==> src/rtl/voice_sample_player.sv <==
// Voice sample player: reads one PCM word per audio tick from the SD feed FIFO,
// scales it by note velocity and applies a linear release ramp.
module voice_sample_player #(
    parameter int CLK_DIV     = 2000,
    parameter int PRIME_TICKS = 4,
    parameter int REL_STEP    = 1
) (
    input  logic        clk96m,
    input  logic        rst,
    input  logic        note_on,
    input  logic        note_off,
    input  logic [6:0]  velocity,
    input  logic        stream_done,
    output logic        fifo_rd_en,
    input  logic [15:0] fifo_data,
    output logic [15:0] sample_out,
    output logic        sample_valid,
    output logic        active
);

    localparam int CW = $clog2(CLK_DIV);
    localparam int PW = $clog2(PRIME_TICKS + 1);

    typedef enum logic [1:0] {
        S_IDLE,
        S_PRIME,
        S_PLAY,
        S_REL
    } state_t;

    state_t        state_q;
    logic [CW-1:0] cnt_q;
    logic [PW-1:0] prime_q;
    logic [7:0]    gain_q;
    logic [7:0]    mgain_q;
    logic          t1_q;
    logic          t2_q;
    logic          rd_q;
    logic          rd2_q;
    logic          valid_q;
    logic          active_q;
    logic [15:0]   sample_q;

    logic               tick;
    logic               playing;
    logic [7:0]         vel_gain;
    logic signed [24:0] data_x;
    logic signed [24:0] gain_x;
    logic signed [24:0] prod;
    logic               unused_prod;

    assign tick     = (cnt_q == CW'(CLK_DIV - 1));
    assign playing  = (state_q == S_PLAY) || (state_q == S_REL);
    assign vel_gain = {1'b0, velocity} + {7'd0, velocity[6]};

    // Product always fits: |data| <= 2^15, gain <= 128, so bits 22:7 hold the floor shift.
    assign data_x      = 25'($signed(fifo_data));
    assign gain_x      = 25'({1'b0, mgain_q});
    assign prod        = data_x * gain_x;
    assign unused_prod = ^{prod[24:23], prod[6:0]};

    always_ff @(posedge clk96m) begin
        if (rst) begin
            cnt_q    <= '0;
            t1_q     <= 1'b0;
            t2_q     <= 1'b0;
            rd_q     <= 1'b0;
            rd2_q    <= 1'b0;
            valid_q  <= 1'b0;
            mgain_q  <= '0;
            sample_q <= '0;
        end else begin
            cnt_q    <= tick ? '0 : cnt_q + CW'(1);
            t1_q     <= tick;
            t2_q     <= t1_q;
            valid_q  <= t2_q;
            rd_q     <= tick && playing;
            rd2_q    <= rd_q;
            if (rd_q)
                mgain_q <= gain_q;
            sample_q <= rd2_q ? prod[22:7] : '0;
        end
    end

    always_ff @(posedge clk96m) begin
        if (rst) begin
            state_q  <= S_IDLE;
            gain_q   <= '0;
            prime_q  <= '0;
            active_q <= 1'b0;
        end else if (note_on) begin
            state_q  <= S_PRIME;
            gain_q   <= vel_gain;
            prime_q  <= PW'(PRIME_TICKS);
            active_q <= 1'b1;
        end else begin
            unique case (state_q)
                S_IDLE: ;
                S_PRIME: begin
                    if (note_off) begin
                        state_q  <= S_IDLE;
                        gain_q   <= '0;
                        active_q <= 1'b0;
                    end else if (tick) begin
                        prime_q <= prime_q - PW'(1);
                        if (prime_q == PW'(1))
                            state_q <= S_PLAY;
                    end
                end
                S_PLAY: begin
                    if (stream_done) begin
                        state_q  <= S_IDLE;
                        gain_q   <= '0;
                        active_q <= 1'b0;
                    end else if (note_off) begin
                        state_q <= S_REL;
                    end
                end
                S_REL: begin
                    if (stream_done) begin
                        state_q  <= S_IDLE;
                        gain_q   <= '0;
                        active_q <= 1'b0;
                    end else if (tick) begin
                        if (gain_q <= 8'(REL_STEP)) begin
                            state_q  <= S_IDLE;
                            gain_q   <= '0;
                            active_q <= 1'b0;
                        end else begin
                            gain_q <= gain_q - 8'(REL_STEP);
                        end
                    end
                end
                default: state_q <= S_IDLE;
            endcase
        end
    end

    assign fifo_rd_en   = rd_q;
    assign sample_out   = sample_q;
    assign sample_valid = valid_q;
    assign active       = active_q;

endmodule

==> config.mk <==
export PLATFORM = ihp-sg13g2
export DESIGN_NAME = voice_sample_player
export DESIGN_NICKNAME = d
export VERILOG_FILES = /design/src/rtl/voice_sample_player.sv
export SDC_FILE = /design/constraint.sdc
export NUM_CORES = 1
export LEC_CHECK = 0
export ABC_AREA = 1
export BUFFER_PORTS_ARGS = -buffer_cell sg13g2_buf_1
export CAP_MARGIN = 20
export CORE_MARGIN = 22
export CORE_UTILIZATION = 64
export CTS_BUF_LIST = sg13g2_buf_16
export DETAILED_ROUTE_END_ITERATION = 7
export PLACE_DENSITY = 0.95
export RECOVER_POWER = 50
export SLEW_MARGIN = 15
export SYNTH_ARGS = -nofsm -noshare
export SYNTH_HDL_FRONTEND = slang
export SYNTH_SLANG_ARGS = --single-unit
==> constraint.sdc <==
create_clock -name clk96m -period 3.6 [get_ports clk96m]
set_input_delay 0.72 -clock clk96m [delete_from_list [all_inputs] [get_ports clk96m]]
set_output_delay 0.72 -clock clk96m [all_outputs]
set_load 0.005 [all_outputs]
==> Word-level counts from Yosys, hierarchy flattened <==
Cells that the tools add are included.
{ "totals": {"reg_bits": 54, "in_bits": 28, "output_inout_bits": 19, "word_cells": 83} }
{ "classes": {"addsub": 4, "mul": 1, "order_cmp": 1, "n_eq_ne": 18, "n_mux": 28, "bitwise": 2, "reduce_logical": 15} }
{ "op_table": {"columns": ["cell", "n"], "rows": [
  ["8-bit two-way mux", 6],
  ["8-bit case mux with 3 select lines", 1],
  ["16-bit by 9-bit multiplier with 23-bit output", 1],
  ["3-bit != test, second input constant", 6],
  ["2-bit two-way mux", 8],
  ["4-bit != test, second input constant", 4],
  ["3-bit two-way mux", 4],
  ["6-bit AND reduction", 2],
  ["11-bit by 1-bit adder with 11-bit output, second input constant", 1],
  ["11-bit equality test, second input constant", 1],
  ["7-bit by 1-bit adder with 8-bit output", 1],
  ["8-bit by 1-bit <= comparator with 1-bit output, second input constant", 1],
  ["8-bit by 1-bit subtractor with 8-bit output, second input constant", 1],
  ["1-bit two-way mux", 7],
  ["2-bit case mux with 3 select lines", 1],
  ["3-bit AND reduction", 2],
  ["2-bit OR reduction", 3],
  ["5-bit AND reduction", 1],
  ["2-bit equality test, second input constant", 2],
  ["4-bit by 3-bit != test with 1-bit output, second input constant", 1],
  ["4-bit AND reduction", 1],
  ["2-bit nonzero test", 2],
  ["4-bit nonzero test", 1],
  ["3-bit by 1-bit equality test with 1-bit output, second input constant", 1],
  ["9 further kinds", 10]
]} }

==> Logic depth before layout (Yosys ltp) <==
Gate-level depths: netlist of run 1.
{ "logic_depth": {"word_depth": 6, "mapped_depth": 35, "depth_no_buf": 34} }

==> Least setup slack after synthesis of run 1 <==
Ideal clock, no wire load.
{ "synth_path": {"kind": "input-to-reg", "from": "input port fifo_data[9]", "to": "register sample_q[15] (netlist: sample_out[15])", "setup_ns": 0.127, "t_arrival_ns": 2.830, "required_ns": 3.473, "setup_slack_ns": 0.644, "cell_stages": 26, "path_buffers": 1, "path_cell_list": "buf_1 > nand2_1 > xor2_1 > xor2_1 > xor2_1 > xnor2_1 > xor2_1 > xor2_1 > xnor2_1 > or2_1 > nand2_1 > inv_1 > nand2_2 > a21oi_2 > inv_2 > o21ai_1 > nand2_1 > nand2_1 > nand2_1 > nand2_2 > nand2_2 > nand2_2 > nand2_2 > nand2_2 > nand2b_2 > a21oi_1"} }
{ "synth_between": {"elab_chain_cells": 1} }
{ "synth_rtl": {"columns": ["item", "line", "source"], "rows": [
  ["from (decl)", "15", "input logic [15:0] fifo_data,"],
  ["16-bit by 9-bit multiplier with 23-bit output", "59", "assign prod = data_x * gain_x;"],
  ["to (signal assigned)", "81", "sample_q <= rd2_q ? prod[22:7] : '0;"],
  ["to (decl)", "42", "logic [15:0] sample_q;"]
]} }
No other way between the ends.
A chain may end at the register's enable or synchronous reset.

==> Final worst setup path of run 1 <==
{ "layout_path": {"from": "input port fifo_data[3]", "to": "register sample_q[15] (netlist: sample_out[15])"} }
The elaborated chain is that of the path after synthesis.

==> results of run 1 <==
==> sequential cells by signal, summed over array words and instances, names as in the netlist <==
register,count
t1_q,1
sample_valid,1
mgain_q,8
gain_q,8
sample_out,16
cnt_q,11
rd2_q,1
active,1
prime_q,3
t2_q,1
state_q,2
fifo_rd_en,1
==> routing by layer <==
| layer | vias to the layer above | global-route usage |
|---|---|---|
| Metal1 | 3821 | - |
| Metal2 | 3075 | 0.257 |
| Metal3 | 274 | 0.128 |
| Metal4 | 4 | 0.000793 |
| Metal5 | - | 0 |
==> worst max-delay path, delay by kind of cell <==
kind | cells | cell delay [ns]
xor gates and xnor gates | 2 | 0.23
buffers and inverters | 2 | 0.22
AOI/OAI and AO/OA | 4 | 0.34
and+or+nand+nor | 23 | 1.73
==> power by group <==
group	internal (µW)	switching [µW]
clock	365	178
combinational	20.7	50.0
sequential	826	6.60
total	1210	235
==> cells by family (layout without fill, tap and decap cells) <==
family	count (synthesis)	in the layout	synth area share
AOI/OAI and AO/OA	175	175	0.132
other	1	54	0.000561
DFF	54	54	0.204
and+or+nand+nor	568	568	0.354
buffers and inverters	195	245	0.113
xor gates and xnor gates	175	175	0.196
==> cell type report <==
type | instances | share of cell area
multi-input combinational | 918 | 0.644
clock buffer | 9 | 0.0298
clock inverter | 2 | 0.000794
inverter | 156 | 0.0622
sequential | 54 | 0.193
timing repair buffer | 78 | 0.0413
tie | 54 | 0.0286
==> metrics by stage <==
| step | hold slack [ns] | util | std cells | area [µm²] | setup WS [ns] |
|---|---|---|---|---|---|
| floorplan | 0.246 | - | 1221 | 13300 | 0.644 |
| global placement | 0.255 | 0.669 | 1260 | 13300 | 0.353 |
| detailed placement | 0.254 | 0.669 | 1260 | 13300 | 0.226 |
| CTS | 0.263 | 0.690 | 1271 | 13700 | 0.395 |
| global route | 0.269 | 0.690 | 1271 | 13700 | 0.0214 |
| finish | 0.262 | 0.690 | 1271 | 13700 | 0.389 |
==> cell usage in the layout (no fill, tap or decap), drive strengths merged <==
cell type and n:
buf 87, a21oi 76, xnor2 100, nand2 293
nor2 109, xor2 75, nand3 53, and3 2
tiehi 54, nand4 5, nor2b 25, and2 18
a21o 24, nand2b 27, inv 158, a22oi 14
dfrbpq 54, o21ai 61, nor3 28, or2 4
nor4 3, nand3b 1
==> final timing paths <==
kind	endpoint	depth (start not counted)	startpoint
worst max-delay path	sample_out[15]	31	fifo_data[3]
worst min-delay path	t2_q	1	t1_q
worst max register to register	sample_out[15]	26	mgain_q[5]
worst min register to register	t2_q	1	t1_q
==> metrics.txt, run 1 <==
H-Tree Level Count=3; top-count cell post-synth=nand2_1; Synth Area per Inst=~11 µm²; DP HPWL=approximately 19000 µm; Slew headroom=0.898; outcome=finished clean; sequential-to-total area share from yosys stat=0.204; Worst R2R Setup Slack=0.68 ns; drt via density=5.64; startpoint types=input port; final setup TNS=0 ns; RSZ-0062 raised after global routing=no; Highest Signal Layer=Metal5; Leakage Power=~0.45 µW; cell area power density=roughly 110 nW/µm²; clock buffer depth=2; Post-synth top cells=nand2_1 (261), inv_1 (154), nor2_1 (108); critical path's slowest cell=buf_1; starting density of the core=0.651; fmax=between 300 and 400 MHz; CTS tree=built; DRC Markers=0; Max Cap Viol=0; Yosys cell types=33; final setup vio count=0; Final nets=1299; Final min period=3.21 ns; Reg clk slew, reported paths=roughly 0.020 ns; pin count of the biggest net entering global routing=9; clk_skew=about 0.0072 ns; Wirelength per Cell=around 18 µm; multi-input logic area=roughly 8800 µm²; WP data required=3.63 ns; IO Pins=47; CTS Sinks=54; Worst setup EP type=flip-flop; Metal4 wire len=roughly 1300 µm; CTS resizes=0; dominant cells by area after synthesis=dfrbpq_1 (20%), nand2_1 (15%), xnor2_1 (11%); first-pass GRT wire length=approximately 39000 µm; Die Y=186 µm; final cycle utilization of the critical path=0.892; TAP cells=0; Yosys top cell by area=dfrbpq_1; floorplan die width=about 190 µm; Worst-Margin Slew=0.255 ns; Clock Latency Late Sink=between 0.15 and 0.2 ns; ANT nets after route=0; filler cell count=about 1000; Setup Buffers After CTS=0; critical path's largest stage delay=0.18 ns; critical path peak fanout=8; dominant synthesized flop cell=dfrbpq_1; Register Area=between 2000 and 3000 µm²; synthesized cell area=~13000 µm²; CP arrival=3.24 ns; # hold bufs at CTS=0; Final Max Slew Viols=0; Metal2 Wirelength=around 13000 µm; Final Hold Viols=0; pins over their fanout limit=0; gate count of the mapped netlist=around 1200; initial antenna violation count=0; Yosys Warn Count=1; WL Metal3=approximately 9000 µm; final wirelength=~23000 µm; DR pass1 iterations=5; crit path kind=input port to flip-flop; CTS root buffer=buf_16; RePlAce Congestion=0.497; die area=around 35000 µm²; Buffers on Ports=between 40 and 50; Synth Register Bits=54; via count=7174; Synth top area share=0.204; Max VDD drop=~0.0042 V; Core Box Area=between 15000 and 20000 µm²; Global Route Usage Sum=0.0926; layout cell share with drive strength beyond 1=0.0386; Tot Pwr=1450 µW; Layout Area Growth over Synthesis=5.87%; vias in the first global route=6779; Starting DRT DRC Count=around 460; CTS Buf Count=9; Tightest Hold Check Type=flip-flop to flip-flop; Core Rows=37; diodes inserted=0; GRT Residual Overflow=0
No activity file was read; power rests on OpenSTA's default activity.
==> run 2, diff against run 1 <==
--- a/config.mk
+++ b/config.mk
@@ -5,11 +5,10 @@
 export SDC_FILE = /design/constraint.sdc
 export NUM_CORES = 1
 export LEC_CHECK = 0
-export ABC_AREA = 1
 export BUFFER_PORTS_ARGS = -buffer_cell sg13g2_buf_1
 export CAP_MARGIN = 20
 export CORE_MARGIN = 22
-export CORE_UTILIZATION = 64
+export CORE_UTILIZATION = 65
 export CTS_BUF_LIST = sg13g2_buf_16
 export DETAILED_ROUTE_END_ITERATION = 7
 export PLACE_DENSITY = 0.95
==> run 2 against run 1 <==
Effect of this change: synthesized cell count increased by 12%; via count increased by 40%; sequential share of layout area decreased by 3.6 points; sequential power about the same; first-iteration DRC count increased by 120%; wire length increased by 49%.
==> metrics.txt, run 2 <==
outcome=finished clean; Final Hold Viols=0 (unchanged); pin count of the biggest net entering global routing=9 (unchanged); Synth Register Bits=54 (unchanged); crit-path cells=buf_4 > buf_8 > nand2_1 > xnor2_1 > xnor2_1 > xnor2_1 > xnor2_1 > buf_1 > xor2_1 > nand3_1 > a221oi_1 > nor3_2 > a221oi_1 > nor4_2 > a21o_2 > a21oi_2 > nor4_2 > o21ai_1 > a22oi_1 > a221oi_1 > nor3_1 > nand2b_1; R2R depth=22 (-15%); dominant cells by area after synthesis=dfrbpq_1 (17%), xnor2_1 (15%), nand2_1 (9.3%); synthesized cell area=15300 µm² (+18%); Synth top area share=0.173 (-0.0315); Reg power frac=0.556 (-0.019); top-count cell post-synth=nand2_1; Tightest Hold Check Type=flip-flop to flip-flop; Max VDD drop=0.00508 V (+20%); Worst-Margin Slew=0.327 ns (+0.0716 ns); Layout Area Growth over Synthesis=10.1%; Int Power=1230 µW (+1.6%); vias in the first global route=8380 (+24%); critical path's largest stage delay=0.20 ns (+0.02 ns); die area=39000 µm² (+12%); DR pass1 iterations=5 (unchanged); Leakage Power=0.501 µW (+12%); Die Y=197 µm (+6.0%); DRC Markers=0 (unchanged); final wirelength=34300 µm (+49%); layout cell share with drive strength beyond 1=0.0533 (+0.0148); Global Route Usage Sum=0.103 (+0.0100); worst hold path cell count=1 (unchanged); Slew headroom=0.870 (-0.0285); WP data required=3.65 ns (+0.02 ns); Synth Area per Inst=11.7 µm² (+6.0%); most common cell after layout, fill and taps aside=buf_1; final setup vio count=0 (unchanged); gate count of the mapped netlist=1303 (+12%); Clk network pwr share=0.369 (-0.007); Max Cap Viol=0 (unchanged); CP Buf/Inv Count=3 (+1); Top delay family on crit path=compound AO/OA/AOI/OAI gates; dominant synthesized flop cell=dfrbpq_1; crit path kind=input port to flip-flop; Comb power frac=0.075 (+0.026); sequential-to-total area share from yosys stat=0.173 (-0.0315); CP arrival=3.60 ns (+0.36 ns); hold_sp=t2_q; critical path peak fanout=8 (unchanged); most frequent cells in the layout=buf_1 (195), nand2_1 (192), xnor2_1 (155); most frequent CP cell=xnor2_1; fmax=282 MHz (-9.5%); Post-synth top cells=nand2_1 (197), xnor2_1 (155), o21ai_1 (132); RR Endpoint=sample_out[15]; final cycle utilization of the critical path=0.985 (+0.0932); CTS Buf Count=9 (unchanged); Yosys top cell by area=dfrbpq_1; startpoint types=input port; CTS tree=built; RR Startpoint=mgain_q[4]; CTS Sinks=54 (unchanged); DP HPWL=23900 µm (+29%); clock buffer depth=2 (unchanged); Yosys Warn Count=1 (unchanged); Wirelength per Cell=22.9 µm (+26%); cell area power density=88.6 nW/µm² (-16%); RePlAce Congestion=0.528 (+6.2%); max reg flops=16 (unchanged); diodes inserted=0 (unchanged); Final min period=3.55 ns (+0.335 ns); H-Tree Level Count=3 (unchanged); Placed Cells=1450 (+15%); Worst setup EP type=flip-flop; Clock Latency Late Sink=0.17 ns (about the same); clk_skew=0.00300 ns (-0.00417 ns); Fin Hold WS=0.268 ns (+0.00573 ns); initial antenna violation count=0 (unchanged); Starting DRT DRC Count=987 (+120%); floorplan die width=197 µm (+6.0%); Worst R2R Setup Slack=0.17 ns (-0.51 ns); CTS root buffer=buf_16; Hold Path End=sample_valid; Final nets=1528 (+18%); Sw Share=0.175 (+0.0124); Final Max Slew Viols=0 (unchanged); pins over their fanout limit=0 (unchanged); via count=10000 (+40%); GRT Residual Overflow=0 (unchanged); starting density of the core=0.661 (+0.00974); ANT nets after route=0 (unchanged); post-route insts no fill=1500 (+18%); critical path's slowest cell=xnor2_1; Core Rows=40 (+8.1%); Buffers on Ports=46 (unchanged); first-pass GRT wire length=49500 µm (+27%); Reg clk slew, reported paths=0.03 ns (about the same); IO Pins=47 (unchanged); drt via density=6.68 (+18%); # hold bufs at CTS=0 (unchanged); Core Box Area=23200 µm² (+17%); Yosys cell types=37 (+12%); P_sw=261 µW (+11%); TAP cells=0 (unchanged)
-- run 2: changes by cell type after synthesis, sizes merged, moves of 22 or more --
| cell | previous run | this run |
|---|---|---|
| inv | 156 | 37 |
| nand2 | 293 | 205 |
| o21ai | 61 | 132 |
| buf | 39 | 98 |
| xnor2 | 100 | 155 |
| a22oi | 14 | 51 |
| or2 | 4 | 33 |
| nand2b | 27 | 51 |
| xor2 | 75 | 53 |
-- run 2: area by class of cell --
cell class,instances,area [µm²]
clock buffers,9,408
clock inverters,2,10.9
flip-flops and latches,54,2650
fillers,1036,6300
inverters,37,201
multi-input cells,1113,11300
tie cells,54,392
repair buffers,231,1910
-- run 2: worst max-delay path by stage --
stage / from / endpoint / cells past startpoint
global placement: fifo_data[5] / sample_out[15] / 22
global route: fifo_data[10] / sample_out[13] / 21
detailed placement: fifo_data[5] / sample_out[13] / 22
CTS: fifo_data[5] / sample_out[13] / 22
floorplan: fifo_data[7] / sample_out[15] / 22
finish: fifo_data[4] / sample_out[15] / 22
-- run 2: stage by stage --
stage	instance area [µm²]	total power, µW	utilization	setup slack, ns	setup TNS [ns]
2_1_floorplan	15700	914	-	0.284	0
6_report	16900	1490	0.728	0.0540	0
3_3_place_gp	15900	930	0.686	0.0155	0
3_5_place_dp	15900	933	0.686	-0.114	-0.296
4_1_cts	16300	1490	0.705	0.0548	0
5_1_grt	16900	1530	0.728	-0.161	-0.448
-- run 2: what timing repair did --
action / 4_1_cts / 5_1_grt
setup buffers: 0 / 39
gates resized for setup: 0 / 52
setup endpoints to repair: 0 / 4
-- run 2: logic make-up after synthesis --
group / after synthesis / share of synthesized area
and+or+nand+nor: 591 / 0.326
AOI/OAI and AO/OA: 312 / 0.207
xor gates and xnor gates: 208 / 0.197
buffers and inverters: 135 / 0.0943
DFF: 54 / 0.173
muxes: 2 / 0.00237
other: 1 / 0.000474
-- run 2: layer usage --
metal | part of all wire | vias up | routed length (µm) | track usage
Metal1 | - | 4771 | - | -
Metal2 | 0.50 | 4406 | 17100 | 0.283
Metal3 | 0.36 | 829 | 12500 | 0.138
Metal4 | 0.14 | 17 | 4740 | 0.00710
Metal5 | 0.0024 | - | 81 | 0
-- run 2: power by group through the flow --
stage,combinational (µW),clock [µW],sequential [µW]
2_1_floorplan,80.5,0,833
3_3_place_gp,94.2,0,836
3_5_place_dp,97.3,0,836
4_1_cts,98.3,560,830
5_1_grt,123,581,830
6_report,112,550,830
==> run 3, diff against run 2 <==
--- a/config.mk
+++ b/config.mk
@@ -9,10 +9,12 @@
 export CAP_MARGIN = 20
 export CORE_MARGIN = 22
 export CORE_UTILIZATION = 65
-export CTS_BUF_LIST = sg13g2_buf_16
+export CTS_BUF_LIST = sg13g2_buf_8
+export CTS_CLUSTER_SIZE = 7
 export DETAILED_ROUTE_END_ITERATION = 7
 export PLACE_DENSITY = 0.95
 export RECOVER_POWER = 50
+export REMOVE_ABC_BUFFERS = 1
 export SLEW_MARGIN = 15
 export SYNTH_ARGS = -nofsm -noshare
 export SYNTH_HDL_FRONTEND = slang
==> run 3 against run 2 <==
Effect of this change: cell count is essentially flat; utilization shrank 1.0 points; first-iteration DRC count shrank 18%; critical path type unchanged; flip-flop and latch count is the same; non-clock buffer count shrank 1; highest routed layer unchanged; clock skew grew 0.0016 ns; die area is the same; total power shrank 15%; worst hold slack gained 0.0044 ns.
==> metrics.txt, run 3 (same netlist as run 2, synthesis figures left out) <==
outcome=finished clean; crit-path cells=buf_2 > buf_8 > buf_2 > buf_1 > nand2_1 > a22oi_1 > xor2_1 > xnor2_1 > xnor2_1 > xor2_1 > xnor2_1 > and2_1 > nor2_1 > nor4_2 > a21o_2 > a21oi_2 > nor4_2 > o21ai_1 > a22oi_1 > buf_1 > o21ai_1 > xnor2_1 > nor2_1; final setup TNS=0 ns (unchanged); Worst-Margin Slew=0.476 ns (+0.150 ns); Die Y=197 µm (unchanged); most frequent cells in the layout=nand2_1 (194), buf_1 (192), xnor2_1 (155); WP data required=3.66 ns (about the same); Buffers on Ports=46 (unchanged); Clock Latency Late Sink=0.18 ns (about the same); Core Rows=40 (unchanged); hold_sp=t2_q; critical path's slowest cell=xnor2_1; Final nets=1527 (-0.065%); Leakage Power=0.503 µW (+0.35%); fmax=284 MHz (+0.84%); P_sw=226 µW (-13%); GRT Residual Overflow=0 (unchanged); # hold bufs at CTS=0 (unchanged); H-Tree Level Count=3 (unchanged); RSZ-0062 raised after global routing=yes; Sw Share=0.178 (+0.00327); TAP cells=0 (unchanged); drt via density=6.33 (-5.3%); beginning of the critical path=fifo_data[5]; CTS Buf Count=9 (unchanged); final wirelength=30500 µm (-11%); first-pass GRT wire length=48400 µm (-2.3%); final cycle utilization of the critical path=0.977 (-0.00821); Wirelength per Cell=20.4 µm (-11%); Top delay family on crit path=XOR/XNOR gates; Core Box Area=23200 µm² (unchanged); CP Buf/Inv Count=5 (+2); placed inst area=16000 µm² (+0.51%); IO Pins=47 (unchanged); crit path kind=input port to flip-flop; RR Startpoint=mgain_q[2]; critical path peak fanout=8 (unchanged); most common cell after layout, fill and taps aside=nand2_1; Tightest Hold Check Type=flip-flop to flip-flop; Final min period=3.52 ns (-0.0296 ns); Slew headroom=0.810 (-0.0596); Max Cap Viol=0 (unchanged); final setup vio count=0 (unchanged); Global Route Usage Sum=0.0989 (-0.00366); CTS root buffer=buf_8; setup ws final=0.0836 ns (+0.0296 ns); pre-CTS WS=-0.156 ns (-0.0425 ns); Finished Cell Area=16600 µm² (-1.4%); die area=39000 µm² (unchanged); Starting DRT DRC Count=814 (-18%); RePlAce Congestion=0.513 (-2.8%); Worst setup EP type=flip-flop; startpoint types=input port; Reg power frac=0.650 (+0.094); ANT nets after route=0 (unchanged); filler cell count=1093 (+5.5%); Final Core Density=0.718 (-0.0103); floorplan die width=197 µm (unchanged); cell area power density=76.6 nW/µm² (-13%); layout cell share with drive strength beyond 1=0.0540 (+0.000703); DR pass1 iterations=5 (unchanged); via count=9488 (-5.3%); DP HPWL=23700 µm (-1.0%); diodes inserted=0 (unchanged); Max VDD drop=0.00151 V (-70%); Final Max Slew Viols=0 (unchanged); Int Power=1050 µW (-15%); DRC Markers=0 (unchanged); Tot Pwr=1270 µW (-15%); Final Hold Viols=0 (unchanged); CTS Sinks=54 (unchanged); max reg flops=16 (unchanged); starting density of the core=0.661 (unchanged); Clk network pwr share=0.266 (-0.103); Layout Area Growth over Synthesis=8.53%; critical path's largest stage delay=0.19 ns (about the same); Worst R2R Setup Slack=0.22 ns (+0.05 ns); pin count of the biggest net entering global routing=9 (unchanged); clk_skew=0.00456 ns (+0.00156 ns); most frequent CP cell=xnor2_1; pins over their fanout limit=0 (unchanged); Comb power frac=0.084 (+0.009); vias in the first global route=8503 (+1.5%); clock buffer depth=2 (unchanged); initial antenna violation count=0 (unchanged); CTS tree=built; CP arrival=3.58 ns (-0.02 ns); Reg clk slew, reported paths=0.03 ns (about the same)
## run 3: changes by cell type in the layout (fill, tap and decap cells not counted), moves of 2 or more
cell | previous run | this run
buf_1 | 195 | 192
nand2_2 | 13 | 11
buf_8 | 9 | 15
buf_4 | 6 | 3
nor4_1 | 9 | 6
nand2_1 | 192 | 194
buf_2 | 21 | 29
nor4_2 | 3 | 6
buf_16 | 9 | 0
## run 3: area by class of cell
| type | instances | area [µm²] | share of cell area |
|---|---|---|---|
| clock buffer | 9 | 212 | 0.0128 |
| clock inverter | 2 | 10.9 | 0.000655 |
| inverter | 37 | 201 | 0.0121 |
| multi-input combinational | 1113 | 11300 | 0.681 |
| sequential | 54 | 2650 | 0.159 |
| tie | 54 | 392 | 0.0236 |
| timing repair buffer | 230 | 1840 | 0.111 |
## run 3: power groups by stage
| stage | Sequential, µW | Combinational, µW | Clock, µW |
|---|---|---|---|
| after CTS | 828 | 98.0 | 350 |
| after global placement | 836 | 93.8 | 0 |
| after floorplan | 834 | 40.1 | 0 |
| after detailed placement | 836 | 97.5 | 0 |
| after global routing | 828 | 117 | 370 |
| final | 828 | 107 | 339 |
## run 3: layer usage
metal,vias to the layer above,global-route usage,wire [µm]
Metal5,-,0,31
Metal4,2,0.00332,2600
Metal3,513,0.145,12300
Metal2,4215,0.261,15600
Metal1,4758,-,-
## run 3: final timing paths
check / cells after the start / to
worst max-delay path: 23 / sample_out[14]
worst min-delay path: 1 / sample_valid
worst max register to register: 23 / sample_out[14]
worst min register to register: 1 / sample_valid
## run 3: stage by stage
step | hold slack, ns | instances
3_3_place_gp | 0.260 | 1458
4_1_cts | 0.274 | 1469
5_1_grt | 0.282 | 1499
3_5_place_dp | 0.252 | 1458
2_1_floorplan | 0.243 | 1258
6_report | 0.272 | 1499
## run 3: what timing repair did
item | CTS | global route
resized for setup | 0 | 40
setup buffers | 0 | 30
setup endpoints to repair | 0 | 4
